File: src/rtl/display_mux_n.sv
// display_mux_n: time-multiplexed 7-segment display controller.
// Scans N_DIGITS digits from a packed hex vector. Each digit slot opens with a
// dead time that suppresses ghosting. New content is loaded into a staging
// buffer and copied to the active buffer only at a frame boundary, so a
// frame is never drawn from a mix of old and new data.
module display_mux_n #(
    parameter int N_DIGITS         = 4,
    parameter int PRESCALE         = 50000,
    parameter int DEAD_CYCLES      = 1,
    parameter int BLINK_FRAMES     = 64,
    parameter int DIGIT_ACTIVE_LOW = 1,
    parameter int SEG_ACTIVE_LOW   = 1
) (
    input  logic                    clock,
    input  logic                    reset,
    input  logic                    enable,
    input  logic [4*N_DIGITS-1:0]   digit_data,
    input  logic [N_DIGITS-1:0]     dp_in,
    input  logic [N_DIGITS-1:0]     blank_in,
    input  logic [N_DIGITS-1:0]     blink_in,
    input  logic                    load,
    output logic [6:0]              seg,
    output logic                    dp,
    output logic [N_DIGITS-1:0]     digit,
    output logic                    frame_tick,
    output logic                    pending
);

    localparam int PW = (PRESCALE > 1) ? $clog2(PRESCALE) : 1;
    localparam int IW = $clog2(N_DIGITS);
    localparam int FW = (BLINK_FRAMES > 1) ? $clog2(BLINK_FRAMES) : 1;

    localparam logic [PW-1:0] PRESC_LAST = PW'(PRESCALE - 1);
    localparam logic [PW-1:0] DEAD_VAL   = PW'(DEAD_CYCLES);
    localparam logic [IW-1:0] IDX_LAST   = IW'(N_DIGITS - 1);
    localparam logic [FW-1:0] FRAME_LAST = FW'(BLINK_FRAMES - 1);

    localparam logic DIG_INV = (DIGIT_ACTIVE_LOW != 0);
    localparam logic SEG_INV = (SEG_ACTIVE_LOW != 0);

    localparam logic [N_DIGITS-1:0] DIGIT_OFF = {N_DIGITS{DIG_INV}};
    localparam logic [6:0]          SEG_OFF   = {7{SEG_INV}};

    logic [PW-1:0] presc;
    logic [IW-1:0] idx;
    logic [FW-1:0] frame_cnt;
    logic          blink_phase;

    logic [4*N_DIGITS-1:0] stg_data, act_data;
    logic [N_DIGITS-1:0]   stg_dp, act_dp;
    logic [N_DIGITS-1:0]   stg_blank, act_blank;
    logic [N_DIGITS-1:0]   stg_blink, act_blink;

    logic                  slot_end;
    logic                  frame_wrap;
    logic                  digit_dark;
    logic [3:0]            cur_nibble;
    logic [6:0]            hex_seg;
    logic [N_DIGITS-1:0]   digit_sel;

    assign slot_end   = (presc == PRESC_LAST);
    assign frame_wrap = enable && slot_end && (idx == IDX_LAST);
    assign cur_nibble = act_data[4*idx +: 4];
    assign digit_dark = (presc < DEAD_VAL) || act_blank[idx] ||
                        (act_blink[idx] && blink_phase);

    // Hex nibble to active-high abcdefg pattern (seg[6] = a).
    always_comb begin
        hex_seg = 7'b0000000;
        case (cur_nibble)
            4'h0: hex_seg = 7'b1111110;
            4'h1: hex_seg = 7'b0110000;
            4'h2: hex_seg = 7'b1101101;
            4'h3: hex_seg = 7'b1111001;
            4'h4: hex_seg = 7'b0110011;
            4'h5: hex_seg = 7'b1011011;
            4'h6: hex_seg = 7'b1011111;
            4'h7: hex_seg = 7'b1110000;
            4'h8: hex_seg = 7'b1111111;
            4'h9: hex_seg = 7'b1111011;
            4'hA: hex_seg = 7'b1110111;
            4'hB: hex_seg = 7'b0011111;
            4'hC: hex_seg = 7'b1001110;
            4'hD: hex_seg = 7'b0111101;
            4'hE: hex_seg = 7'b1001111;
            4'hF: hex_seg = 7'b1000111;
            default: hex_seg = 7'b0000000;
        endcase
    end

    // One-hot select of the digit currently being scanned (active-high).
    always_comb begin
        digit_sel      = '0;
        digit_sel[idx] = 1'b1;
    end

    // Scan timing: slot prescaler, digit index, blink frame counter and phase.
    always_ff @(posedge clock) begin
        if (reset) begin
            presc       <= '0;
            idx         <= '0;
            frame_cnt   <= '0;
            blink_phase <= 1'b0;
            frame_tick  <= 1'b0;
        end else if (!enable) begin
            presc       <= '0;
            idx         <= '0;
            frame_cnt   <= '0;
            blink_phase <= 1'b0;
            frame_tick  <= 1'b0;
        end else begin
            frame_tick <= frame_wrap;
            presc      <= slot_end ? '0 : presc + 1'b1;
            if (slot_end) begin
                idx <= (idx == IDX_LAST) ? '0 : idx + 1'b1;
            end
            if (frame_wrap) begin
                if (frame_cnt == FRAME_LAST) begin
                    frame_cnt   <= '0;
                    blink_phase <= ~blink_phase;
                end else begin
                    frame_cnt <= frame_cnt + 1'b1;
                end
            end
        end
    end

    // Double buffer: load fills staging; the active copy only moves on a frame
    // boundary, taking the live inputs directly when load lands on that edge.
    always_ff @(posedge clock) begin
        if (reset) begin
            stg_data  <= '0;
            stg_dp    <= '0;
            stg_blank <= '1;
            stg_blink <= '0;
            act_data  <= '0;
            act_dp    <= '0;
            act_blank <= '1;
            act_blink <= '0;
            pending   <= 1'b0;
        end else begin
            if (load) begin
                stg_data  <= digit_data;
                stg_dp    <= dp_in;
                stg_blank <= blank_in;
                stg_blink <= blink_in;
            end
            if (frame_wrap && load) begin
                act_data  <= digit_data;
                act_dp    <= dp_in;
                act_blank <= blank_in;
                act_blink <= blink_in;
                pending   <= 1'b0;
            end else if (frame_wrap && pending) begin
                act_data  <= stg_data;
                act_dp    <= stg_dp;
                act_blank <= stg_blank;
                act_blink <= stg_blink;
                pending   <= 1'b0;
            end else if (load) begin
                pending <= 1'b1;
            end
        end
    end

    // Registered pin drive; a dark or disabled slot turns every digit off.
    always_ff @(posedge clock) begin
        if (reset || !enable || digit_dark) begin
            digit <= DIGIT_OFF;
            seg   <= SEG_OFF;
            dp    <= SEG_INV;
        end else begin
            digit <= digit_sel ^ DIGIT_OFF;
            seg   <= hex_seg ^ SEG_OFF;
            dp    <= act_dp[idx] ^ SEG_INV;
        end
    end

endmodule
File: config.mk
export PLATFORM = ihp-sg13g2
export DESIGN_NAME = display_mux_n
export DESIGN_NICKNAME = d
export VERILOG_FILES = /design/src/rtl/display_mux_n.sv
export SDC_FILE = /design/constraint.sdc
export NUM_CORES = 1
export LEC_CHECK = 0
export ABC_AREA = 1
export BUFFER_PORTS_ARGS = -buffer_cell sg13g2_buf_2
export CAP_MARGIN = 20
export CORE_UTILIZATION = 46
export DETAILED_ROUTE_END_ITERATION = 6
export GPL_TIMING_DRIVEN = 1
export PLACE_DENSITY = 0.74
export SYNTH_ARGS = -nofsm -noshare
export SYNTH_HDL_FRONTEND = slang
export SYNTH_SLANG_ARGS = --single-unit
File: constraint.sdc
create_clock -name clock -period 3 [get_ports clock]
set_input_delay 0.15 -clock clock [delete_from_list [all_inputs] [get_ports clock]]
set_output_delay 0.15 -clock clock [all_outputs]
set_load 0.02 [all_outputs]
Word-level counts from Yosys, hierarchy flattened. Memories as Yosys holds them, arrays and structs flattened. Index checks and enable logic that the tools add are counted.

Output and inout port bits: 14. Memories: 1. Logic and storage cells: 67. Register bits: 95. Memory bits (read-only): 112.

Memories: (name not given) (depth 16, bits a word 7, rd ports 1, clocked after Yosys merged registers in 0, wr ports 0, RTL line 70) `case (cur_nibble)`.

Eq/ne operators: 3. Bitwise operators: 5. Reduce and logical (&&, ||, !) cells: 16. Shift-type cells: 1. $lt $le $gt $ge: 3. $add $sub $neg: 3. Mux-type cells: 18.

Operators by type and width (number): $mux W16 (2); $mux W4 (6); $add A16 B1 Y16 const B (1); $eq A16 B16 Y1 const B (1); $lt A16 B1 Y1 const B (1); $shiftx A16 B5 Y4 (1); $not A7 Y7 (1); $add A6 B1 Y6 const B (1); $bmux W1 S2 (3); $eq A6 B6 Y1 const B (1); $logic_and A1 B1 Y1 (6); $mux W6 (1); $reduce_or A3 Y1 (2); $logic_or A1 B1 Y1 (4); $mux W1 (4); $not A4 Y4 (1); $lt A2 B3 Y1 const B (1); $not A1 Y1 (3); $add A2 B1 Y2 const B (1); $demux W1 S2 (1); $eq A2 B2 Y1 const B (1); $ge A2 B1 Y1 const B (1); $mux W2 (1); $reduce_and A2 Y1 (1); other kinds (3) (3).

Longest topological paths before layout. Gate-level depths: netlist of run 1.

Depth in word-level cells: 6. Depth in mapped cells: 11.

Worst setup path before layout of run 1. Ideal clock, no wire load.

Path kind: flip-flop to flip-flop. Start point: register presc[0]. End point: register presc[15]. Arrival time: 1.190 ns. Data required time: 2.881 ns. Stages on the path, launching flop included: 10. Library setup time: 0.119 ns. Path slack: 1.691 ns. Cells stage by stage: dfrbpq_1 nand2_2 nor3_2 nand4_1 nor3_2 nand3_1 nor3_2 nand2_2 nand2b_2 nor2b_2.

Word-level cells in the longest chain between the ends: 2. Elaborated cells on any way between the ends: 3. Those cells by class: add/sub: 1; eq/ne: 1; reduce/logical: 1.

RTL lines: start, declared (RTL line 44) `logic [PW-1:0] presc;`; start signal, assigned (RTL line 113) `presc <= slot_end ? '0 : presc + 1'b1;`; branches (longest 2 deep; another with $add A16 B1 Y16).

Several ways; the timed one is not identified. A chain may end at the register's enable or synchronous reset.

Final worst setup path of run 1.
Start point: register presc[10]. End point: register act_dp[1].

Word-level cells in the longest chain between the ends: 5. Elaborated cells on any way between the ends: 7. Those cells by class: eq/ne: 1; mux: 1; reduce/logical: 5.

RTL lines: $eq A16 B16 Y1 (*) (RTL line 61) `assign slot_end = (presc == PRESC_LAST);`; $logic_and A1 B1 Y1 (*) (2 in series) (RTL line 62) `assign frame_wrap = enable && slot_end && (idx == IDX_LAST);`; $logic_and A1 B1 Y1, on equally long branches (RTL line 148, 154); $mux W4 or $reduce_bool A2 Y1 (tied branches); end signal, assigned (RTL line 150) `act_dp <= dp_in;`; end signal, assigned (RTL line 156) `act_dp <= stg_dp;`; end, declared (RTL line 50) `logic [N_DIGITS-1:0] stg_dp, act_dp;`.

Mark *: on every way between the ends. The rest lies on a longest branch, timed or not.

==> summary.md, run 1 <==
| Metric | Value |
|---|---|
| DRC Markers | `0` |
| CP arrival | `2180 ps` |
| Kind of end point of the critical path | `flip-flop` |
| Via density | `roughly 5.5` |
| Antenna violations before repair | `0` |
| CTS resizes | `0` |
| Bufs on Longest Clock Path | `2` |
| Max-fanout violation count | `1` |
| Initial Utilization | `0.4753` |
| Root Buffer | `buf_4` |
| Drt total wl | `13.53 mm` |
| Setup ws final | `between 1000 and 1500 ps` |
| CP required | `between 3000 and 4000 ps` |
| RD Place Congestion | `roughly 0.5` |
| FMAX | `roughly 500 MHz` |
| Slew of the pin with the lowest slew margin | `365.5 ps` |
| Worst hold path class | `input pin to flip-flop` |
| Routed vias | `~3600` |
| Max-cap violation count | `0` |
| Setup TNS | `0 ps` |
| Htree depth | `4` |
| Worst setup path class | `flip-flop to flip-flop` |
| WHS Endpoint | `stg_data[3]$_SDFFE_PP0P_` |
| Final nets | `~690` |
| Failing checks | `fanout limit` |
| Crit-path max FO | `8` |
| N_taps | `0` |
| DRT Pass-1 Iters | `4` |
| CTS tree | `done` |
| Vias in the first global route | `3623` |
| Reg2Reg Setup Slack | `1040 ps` |
| Worst rel slew slack | `0.8542` |
| I/O pin total | `46` |
| Total die area | `0.02794 mm^2` |
| Utilization after layout | `0.5626` |
| Reg2reg end | `act_dp[1]$_SDFFE_PP0P_` |
| Max VDD drop | `~3.1 mV` |
| Post-CTS Setup Inserts | `0` |
| Power Density | `262.8 mW/mm^2` |
| Wire length per cell | `slightly above 20 um` |
| Remaining Overflow, GRT | `0` |
| Chip height | `167.2 um` |
| R2R depth | `10` |
| Period utilization | `0.6549` |
| Filler instances | `944` |
| RSZ-0062 raised after global routing | `no` |
| Post-CTS Hold Buffers | `0` |
| TritonCTS Sinks | `95` |
| Max Slew Vio Count | `0` |
| Syn Area/Cell | `about 16 um^2` |
| Minimum clock period | `roughly 2000 ps` |
| CP startpoint kind | `flip-flop` |
| Pin count of the biggest net entering global routing | `17` |
| Status | `finished with violations` |
| Gate Count Post-Synth | `between 400 and 500` |
| Initial DRC count | `205` |
| Rows | `34` |
| Core area | `between 0.015 and 0.02 mm^2` |
| Post-Syn Area | `~0.008 mm^2` |
| Unique masters post-synth | `28` |
| Area Growth Syn to Fin | `18.36%` |
| Global-route usage over all layers | `0.06893` |
| Hold_ws | `28.49 ps` |
| Share of layout cells above drive strength 1 | `0.1121` |
| DRT antenna net count | `0` |
| # setup viols final | `0` |
| Pre-CTS WS | `between 1000 and 1500 ps` |
| CTS buffer count | `17` |
| Hold Startpoint | `digit_data[3]` |
| Reg clk slew, reported paths | `approximately 40 ps` |
| Detailed Place HPWL | `roughly 11 mm` |
| Global-route wire length before repair | `approximately 22 mm` |
| Clock Skew | `2.383 ps` |
| Warnings, synthesis | `1` |
| Hold path cells | `3` |
| # port buffers | `between 40 and 50` |
| Clock Latency Late Sink | `330 ps` |
| Die Wd | `around 170 um` |
| Worst r2r src | `presc[10]$_SDFF_PP0_` |
| Number of diodes | `0` |
| Flops & latches, synth | `95` |
| Final hold violation count | `0` |
| Leak | `between 0.5 and 0.6 uW` |
| Sequential area share after synthesis | `0.5793` |
==> critical path: stages, from the launching register on <==
cell and delay (ps):
dfrbpq_1 200, nor4_1 300, nand3_1 240, nor2_2 130, nand2_2 110, nor2_2 150, buf_1 180, buf_1 180
buf_1 200, o21ai_1 90, a21oi_1 60
==> Yosys cell counts <==
cell | instances | share of area
and2_1 | 1 | 0.0011
nor2_1 | 74 | 0.067
nor2b_1 | 32 | 0.036
nor4_1 | 5 | 0.0068
nand3b_1 | 2 | 0.0032
a221oi_1 | 1 | 0.0018
o21ai_1 | 35 | 0.040
nand2b_2 | 1 | 0.0018
nand4_1 | 3 | 0.0041
inv_2 | 1 | 0.00090
inv_1 | 42 | 0.028
a22oi_1 | 8 | 0.011
nand2_1 | 55 | 0.050
buf_8 | 3 | 0.0088
nand2b_1 | 2 | 0.0023
tiehi | 1 | 0.00090
nor2b_2 | 1 | 0.0016
a21o_1 | 2 | 0.0032
a21oi_1 | 43 | 0.049
nor2_2 | 2 | 0.0027
nor3_2 | 4 | 0.0081
and3_1 | 3 | 0.0047
buf_1 | 16 | 0.014
buf_4 | 2 | 0.0036
nand2_2 | 3 | 0.0041
nor3_1 | 39 | 0.044
dfrbpq_1 | 95 | 0.58
nand3_1 | 20 | 0.023
==> cells by family after synthesis <==
| family | count (synthesis) | share of synthesized area |
|---|---|---|
| AOI/OAI and AO/OA | 89 | 0.1039 |
| buffers and inverters | 64 | 0.05624 |
| DFF | 95 | 0.5793 |
| other | 1 | 0.0009034 |
| and+or+nand+nor | 247 | 0.2597 |
==> per-layer routing <==
layer   routed length (um)  vias up  part of all wire  global-route usage
Metal3                5626       87              0.42             0.09981
Metal2                7450     1561              0.55              0.1850
Metal1                   -     1956                 -                   -
Metal5                   0        -                 0                   0
Metal4                 454        0             0.034            0.001304
==> how the worst max path moves through the flow <==
stage | end | from
global placement | act_data[5]$_SDFFE_PP0P_ | presc[10]$_SDFF_PP0_
CTS | act_data[4]$_SDFFE_PP0P_ | presc[10]$_SDFF_PP0_
detailed placement | act_data[4]$_SDFFE_PP0P_ | presc[10]$_SDFF_PP0_
finish | act_dp[1]$_SDFFE_PP0P_ | presc[10]$_SDFF_PP0_
global route | act_data[9]$_SDFFE_PP0P_ | presc[10]$_SDFF_PP0_
floorplan | presc[15]$_SDFF_PP0_ | presc[0]$_SDFF_PP0_
==> sequential cells by signal (all words and copies together) (netlist names) <==
register,cells
act_blank,4
act_blink,4
act_data,16
act_dp,4
blink_phase,1
digit,4
dp,1
frame_cnt,6
frame_tick,1
idx,2
pending,1
presc,16
seg,7
stg_blank,4
stg_blink,4
stg_data,16
stg_dp,4
==> cell type report <==
| cell class | count | area [um^2] | area share |
|---|---|---|---|
| sequential | 95 | 4654 | 0.4894 |
| tie | 95 | 689.5 | 0.07251 |
| inverter | 43 | 235.9 | 0.02480 |
| timing repair buffer | 73 | 611.5 | 0.06430 |
| clock inverter | 1 | 5.443 | 0.0005724 |
| clock buffer | 17 | 391.9 | 0.04121 |
| multi-input combinational | 336 | 2921 | 0.3072 |
==> placed cells by master, fill, tap and decap left out, drive strengths merged <==
cell type	count
nor4	5
tiehi	95
nor2	76
nor3	43
and2	1
nand4	3
nand2	58
a21o	2
a221oi	1
dfrbpq	95
nand3	20
a22oi	8
a21oi	43
nor2b	33
nand3b	2
and3	3
o21ai	35
inv	44
buf	90
nand2b	3
==> stage by stage <==
stage	total power (uW)	instances	area (um^2)
finish	2499	660	9509
global route	2579	660	9509
CTS	2515	660	9509
detailed placement	1814	642	9112
global placement	1811	642	9112
floorplan	1782	590	8716
==> report_power, final <==
part | total [uW] | switching (uW) | internal [uW]
logic | 91.5 | 56.9 | 34.6
clock network | 700 | 296 | 403
registers | 1710 | 4.28 | 1700
total | 2500 | 357 | 2140
No activity file was read; power rests on OpenSTA's default activity.
==> inputs of run 2 (changes only) <==
==> constraint.sdc (replaced) <==
create_clock -name clock -period 1.9 [get_ports clock]
set_input_delay 0.095 -clock clock [delete_from_list [all_inputs] [get_ports clock]]
set_output_delay 0.095 -clock clock [all_outputs]
set_load 0.02 [all_outputs]
==> run 2 against run 1 <==
Compared with the run above: the flow still finishes with violations (fanout limit); sequential power rose by 58%; design area grew 5.2%; register-to-register slack worse by 830 ps; via count grew 3.6%; die area unchanged; non-clock buffer count rose by 31; clock-buffer cell count unchanged; largest cell class unchanged; largest power group unchanged.
==> summary.md, run 2 (synthesis gave the netlist of run 1 again) <==
| Metric | Value |
|---|---|
| Final hold violation count | `0` |
| Worst r2r src | `presc[0]$_SDFF_PP0_` |
| Net switching power | `between 500 and 600 uW` |
| Area Growth Syn to Fin | `24.57%` |
| Number of diodes | `0` |
| Root Buffer | `buf_4` |
| Top routing layer in use | `Metal4` |
| Clock Skew | `roughly 2.8 ps` |
| Final nets | `724` |
| RD Place Congestion | `~0.50` |
| Int Pwr | `roughly 3400 uW` |
| CP required | `roughly 2100 ps` |
| Combinational share of power | `0.045` |
| Drt total wl | `around 14 mm` |
| Sw Ratio | `0.1425` |
| Remaining Overflow, GRT | `0` |
| Chip height | `roughly 170 um` |
| Metal3 wire length | `roughly 5.6 mm` |
| Clock Latency Late Sink | `roughly 340 ps` |
| Max-cap violation count | `0` |
| Wire length on Metal2 | `approximately 7.7 mm` |
| Routed vias | `3734` |
| CTS buffer count | `17` |
| Pin count of the biggest net entering global routing | `17` |
| Max VDD drop | `approximately 3.9 mV` |
| Clock power frac | `0.277` |
| Failing checks | `fanout limit` |
| Setup TNS | `0 ps` |
| Initial Utilization | `0.4753` |
| Worst rel slew slack | `0.8515` |
| Worst setup path class | `flip-flop to flip-flop` |
| Cell Chain, Critical Path | `nand2_2, nor3_2, nand3_1, nor2_2, nand2_2, nor2_2, buf_1, buf_1, o21ai_1, a21oi_1` |
| Htree depth | `4` |
| Initial DRC count | `206` |
| # port buffers | `45` |
| TritonCTS Sinks | `between 90 and 100` |
| Via density | `around 5.4` |
| Vias in the first global route | `~3900` |
| # setup viols final | `0` |
| CP startpoint kind | `flip-flop` |
| CP arrival | `between 1500 and 2000 ps` |
| Worst hold path class | `input pin to flip-flop` |
| Crit-path max FO | `8` |
| Worst Path Buf+Inv | `2` |
| FMAX | `between 500 and 600 MHz` |
| Power Density | `between 300 and 400 mW/mm^2` |
| Slew of the pin with the lowest slew margin | `between 300 and 400 ps` |
| Hold Startpoint | `reset` |
| Antenna violations before repair | `0` |
| Largest regs | `act_data x16, presc x16, stg_data x16` |
| Rows | `34` |
| Post-CTS Setup Inserts | `0` |
| Core area | `about 0.017 mm^2` |
| Most frequent cells in the layout | `dfrbpq_1, tiehi, nor2_1` |
| Status | `finished with violations` |
| N_taps | `0` |
| Total die area | `between 0.02 and 0.03 mm^2` |
| CP startpoint | `presc[0]$_SDFF_PP0_` |
| CP delay by family, top | `simple AND/OR/NAND/NOR gates` |
| Reg2Reg Setup Slack | `200 ps` |
| DRT Pass-1 Iters | `4` |
| Metal4 wire length | `approximately 580 um` |
| Max-fanout violation count | `1` |
| Minimum clock period | `1695 ps` |
| Period utilization | `0.8923` |
| Reg clk slew, reported paths | `approximately 30 ps` |
| Max Slew Vio Count | `0` |
| Die Wd | `167.2 um` |
| Global-route usage over all layers | `0.07161` |
| CP peak stage delay | `between 200 and 250 ps` |
| Bufs on Longest Clock Path | `2` |
| DRC Markers | `0` |
| Worst path slowest cell | `dfrbpq_1` |
| RSZ-0062 raised after global routing | `no` |
| Detailed Place HPWL | `approximately 11 mm` |
| I/O pin total | `46` |
| Wire length per cell | `~20 um` |
| Leak | `between 0.4 and 0.5 uW` |
| DRT antenna net count | `0` |
| Seq pwr share | `0.677` |
| Global-route wire length before repair | `around 23 mm` |
| CTS tree | `done` |
| Share of layout cells above drive strength 1 | `0.1085` |
| Kind of end point of the critical path | `flip-flop` |
| Utilization after layout | `0.5921` |
[run 2: metrics by stage]
stage	hold slack, ps	power [uW]	instance area [um^2]	setup slack [ps]	std cells
after floorplan	204.4	2814	8716	590.8	590
after global placement	283.3	2860	9126	336.5	644
after detailed placement	291.3	2863	9126	225.6	644
after CTS	9.646	4004	9997	203.5	691
after global routing	14.79	4109	10010	35.30	691
final	17.73	3980	10010	204.7	691
[run 2: worst paths after layout]
kind                               end  cells past startpoint
max             act_dp[3]$_SDFFE_PP0P_                     10
min          act_blank[1]$_SDFFE_PP1P_                      3
max reg2reg     act_dp[3]$_SDFFE_PP0P_                     10
min reg2reg   stg_data[9]$_SDFFE_PP0P_                      2
[run 2: area by class of cell]
cell class / count / area [um^2]
Fill cell: 919 / 6895
Multi-Input combinational cell: 336 / 2932
Clock inverter: 1 / 5.443
Tie cell: 95 / 689.5
Clock buffer: 17 / 391.9
Inverter: 43 / 235.9
Sequential cell: 95 / 4654
Timing Repair Buffer: 104 / 1100
[run 2: routing by layer]
| layer | up-vias | track usage |
|---|---|---|
| Metal2 | 1629 | 0.1933 |
| Metal5 | - | 0 |
| Metal3 | 89 | 0.1029 |
| Metal4 | 0 | 0.001304 |
| Metal1 | 2016 | - |
[run 2: what timing repair did]
item	in CTS	in global routing
setup endpoints to repair	0	1
hold endpoints to repair	33	0
resized for setup	0	1
hold buffers	29	0
[run 2: power groups by stage]
stage          sequential, uW  combinational [uW]  clock, uW
6_report                 2700                 180       1100
5_1_grt                  2700                 203       1210
4_1_cts                  2700                 176       1130
3_5_place_dp             2720                 140          0
3_3_place_gp             2720                 137          0
2_1_floorplan            2720                91.8          0
[run 2: worst reg2reg max path, stage delays in order (launching register included)]
cell and delay (ps):
dfrbpq_1 220, nand2_2 80, nor3_2 190, nand3_1 190, nor2_2 120, nand2_2 100
nor2_2 100, buf_1 180, buf_1 200, o21ai_1 90, a21oi_1 90
==> inputs of run 3 (changes only) <==
--- a/config.mk
+++ b/config.mk
@@ -8,10 +8,10 @@
 export ABC_AREA = 1
 export BUFFER_PORTS_ARGS = -buffer_cell sg13g2_buf_2
 export CAP_MARGIN = 20
-export CORE_UTILIZATION = 46
+export CORE_UTILIZATION = 41
 export DETAILED_ROUTE_END_ITERATION = 6
 export GPL_TIMING_DRIVEN = 1
-export PLACE_DENSITY = 0.74
+export PLACE_DENSITY = 0.67
 export SYNTH_ARGS = -nofsm -noshare
 export SYNTH_HDL_FRONTEND = slang
 export SYNTH_SLANG_ARGS = --single-unit
==> run 3 against run 2 <==
Compared with the run above: the run still ends with fanout limit unresolved; clock power grew 66%; global-route usage shrank 0.88 points; non-clock buffer count shrank 26; wire length shrank 4.1%; sequential power is essentially flat; final cell count shrank 3.8%; core utilization shrank 6.9 points; first-iteration DRC count shrank 12%; flip-flop and latch count is the same; clock skew grew 5.1 ps; register-to-register slack is essentially flat; via count shrank 3.5%; largest power group unchanged.
==> summary.md, run 3 (synthesis gave the netlist of run 1 again) <==
| Metric | Value |
|---|---|
| Worst Path Buf+Inv | `2` |
| Root Buffer | `buf_8` |
| Initial Utilization | `0.4227` |
| Most frequent cells in the layout | `dfrbpq_1, tiehi, nor2_1` |
| Htree depth | `4` |
| Metal3 wire length | `between 5 and 6 mm` |
| Failing checks | `fanout limit` |
| Worst r2r src | `presc[10]$_SDFF_PP0_` |
| Detailed Place HPWL | `10.52 mm` |
| WP depth | `9` |
| Rows | `36` |
| Kind of end point of the critical path | `flip-flop` |
| Pre-CTS WS | `232.1 ps` |
| CP required | `between 2000 and 2500 ps` |
| Reg2Reg Setup Slack | `200 ps` |
| Die Wd | `between 150 and 200 um` |
| Period utilization | `0.8956` |
| RD Place Congestion | `about 0.49` |
| Bufs on Longest Clock Path | `2` |
| Max Slew Vio Count | `0` |
| R2R depth | `9` |
| Worst rel slew slack | `0.8638` |
| # port buffers | `45` |
| Filler instances | `1107` |
| Hold path cells | `3` |
| Max-cap violation count | `0` |
| Metal4 wire length | `302 um` |
| RSZ-0062 raised after global routing | `no` |
| Status | `finished with violations` |
| Largest regs | `act_data x16, presc x16, stg_data x16` |
| Worst path slowest cell | `nor4_1` |
| CP peak stage delay | `around 330 ps` |
| Fin cells | `between 600 and 700` |
| Drt total wl | `roughly 13 mm` |
| Worst setup path class | `flip-flop to flip-flop` |
| FMAX | `587.7 MHz` |
| Pin count of the biggest net entering global routing | `17` |
| Power Density | `470.9 mW/mm^2` |
| Wire length on Metal2 | `7.217 mm` |
| N_taps | `0` |
| DRT antenna net count | `0` |
| Remaining Overflow, GRT | `0` |
| Antenna violations before repair | `0` |
| Via density | `around 5.4` |
| Total die area | `0.03062 mm^2` |
| DRT Pass-1 Iters | `4` |
| I/O pin total | `46` |
| Global-route usage over all layers | `0.06286` |
| Register area | `0.004654 mm^2` |
| Global-route wire length before repair | `22.37 mm` |
| Post-CTS Setup Inserts | `0` |
| Final hold violation count | `0` |
| CP arrival | `~1900 ps` |
| CP startpoint kind | `flip-flop` |
| # setup viols final | `0` |
| Clock Latency Late Sink | `300 ps` |
| CP startpoint | `presc[10]$_SDFF_PP0_` |
| Wire length per cell | `approximately 20 um` |
| Max-fanout violation count | `1` |
| Utilization after layout | `0.5229` |
| Routed vias | `~3600` |
| Cell Chain, Critical Path | `nor4_1, nand3_1, nor2_2, nand2_2, nor2_2, buf_1, buf_1, o21ai_1, a21oi_1` |
| Reg clk slew, reported paths | `around 30 ps` |
| Multi-input logic area | `between 0.002 and 0.003 mm^2` |
| Slew of the pin with the lowest slew margin | `341.5 ps` |
| Crit-path max FO | `8` |
| Max VDD drop | `a little under 8 mV` |
| CTS buffer count | `17` |
| Area Growth Syn to Fin | `23.71%` |
| Initial DRC count | `between 150 and 200` |
| CP delay by family, top | `simple AND/OR/NAND/NOR gates` |
| DRC Markers | `0` |
| Vias in the first global route | `3691` |
| Number of diodes | `0` |
| Setup ws final | `between 150 and 200 ps` |
| CTS tree | `done` |
| Dpl cells | `643` |
| Clock Skew | `a little under 8 ps` |
| TritonCTS Sinks | `95` |
| Final nets | `approximately 700` |
| Share of layout cells above drive strength 1 | `0.1113` |
| Non-Filler Cell Area, Final | `between 0.009 and 0.01 mm^2` |
| Minimum clock period | `between 1500 and 2000 ps` |
| CP endpoint | `act_dp[3]$_SDFFE_PP0P_` |
| Worst hold path class | `input pin to flip-flop` |
| Setup TNS | `0 ps` |
| DP Area | `slightly above 0.009 mm^2` |
| Reg2reg end | `act_dp[3]$_SDFFE_PP0P_` |
| Leak | `0.6107 uW` |
| Core area | `between 0.015 and 0.02 mm^2` |
| Chip height | `approximately 170 um` |
-- run 3: where the power goes --
group	switching (uW)	total, uW	internal [uW]
clock network	574	1830	1260
registers	6.53	2700	2690
logic	87.5	147	59.0
total	668	4680	4010
-- run 3: worst min path at each step --
stage,to,from
finish,stg_blank[1]$_SDFFE_PP1P_,blank_in[1]
detailed placement,stg_dp[1]$_SDFFE_PP0P_,stg_dp[1]$_SDFFE_PP0P_
global route,stg_dp[3]$_SDFFE_PP0P_,dp_in[3]
CTS,stg_data[4]$_SDFFE_PP0P_,digit_data[4]
floorplan,frame_tick$_SDFF_PP0_,enable
global placement,stg_data[1]$_SDFFE_PP0P_,stg_data[1]$_SDFFE_PP0P_
-- run 3: area by class of cell --
class / instances / share of cell area
clock buffer: 17 / 0.07539
inverter: 43 / 0.02373
clock inverter: 1 / 0.0005476
tie: 95 / 0.06937
multi-input combinational: 336 / 0.2939
timing repair buffer: 78 / 0.06882
sequential: 95 / 0.4682
-- run 3: metrics by stage --
stage	total power, uW	hold WS (ps)
CTS	4717	1.938
finish	4681	18.77
detailed placement	2863	291.5
global route	4811	4.112
floorplan	2814	204.4
global placement	2860	283.3
-- run 3: routing by layer --
layer | vias to the layer above | track usage | share of wire
Metal4 | 3 | 0 | 0.023
Metal3 | 85 | 0.09876 | 0.44
Metal2 | 1555 | 0.1594 | 0.54
Metal5 | - | 0 | 0.00030
Metal1 | 1961 | - | -
-- run 3: what timing repair did --
item	4_1_cts	5_1_grt
hold endpoints to repair	4	0
gates resized for setup	0	0
hold buffers	4	0
endpoints found under the setup margin	0	0
-- run 3: tightest hold or removal path, stage by stage --
cell,delay (ps)
buf_2,50
nand2_1,50
nand3_1,50
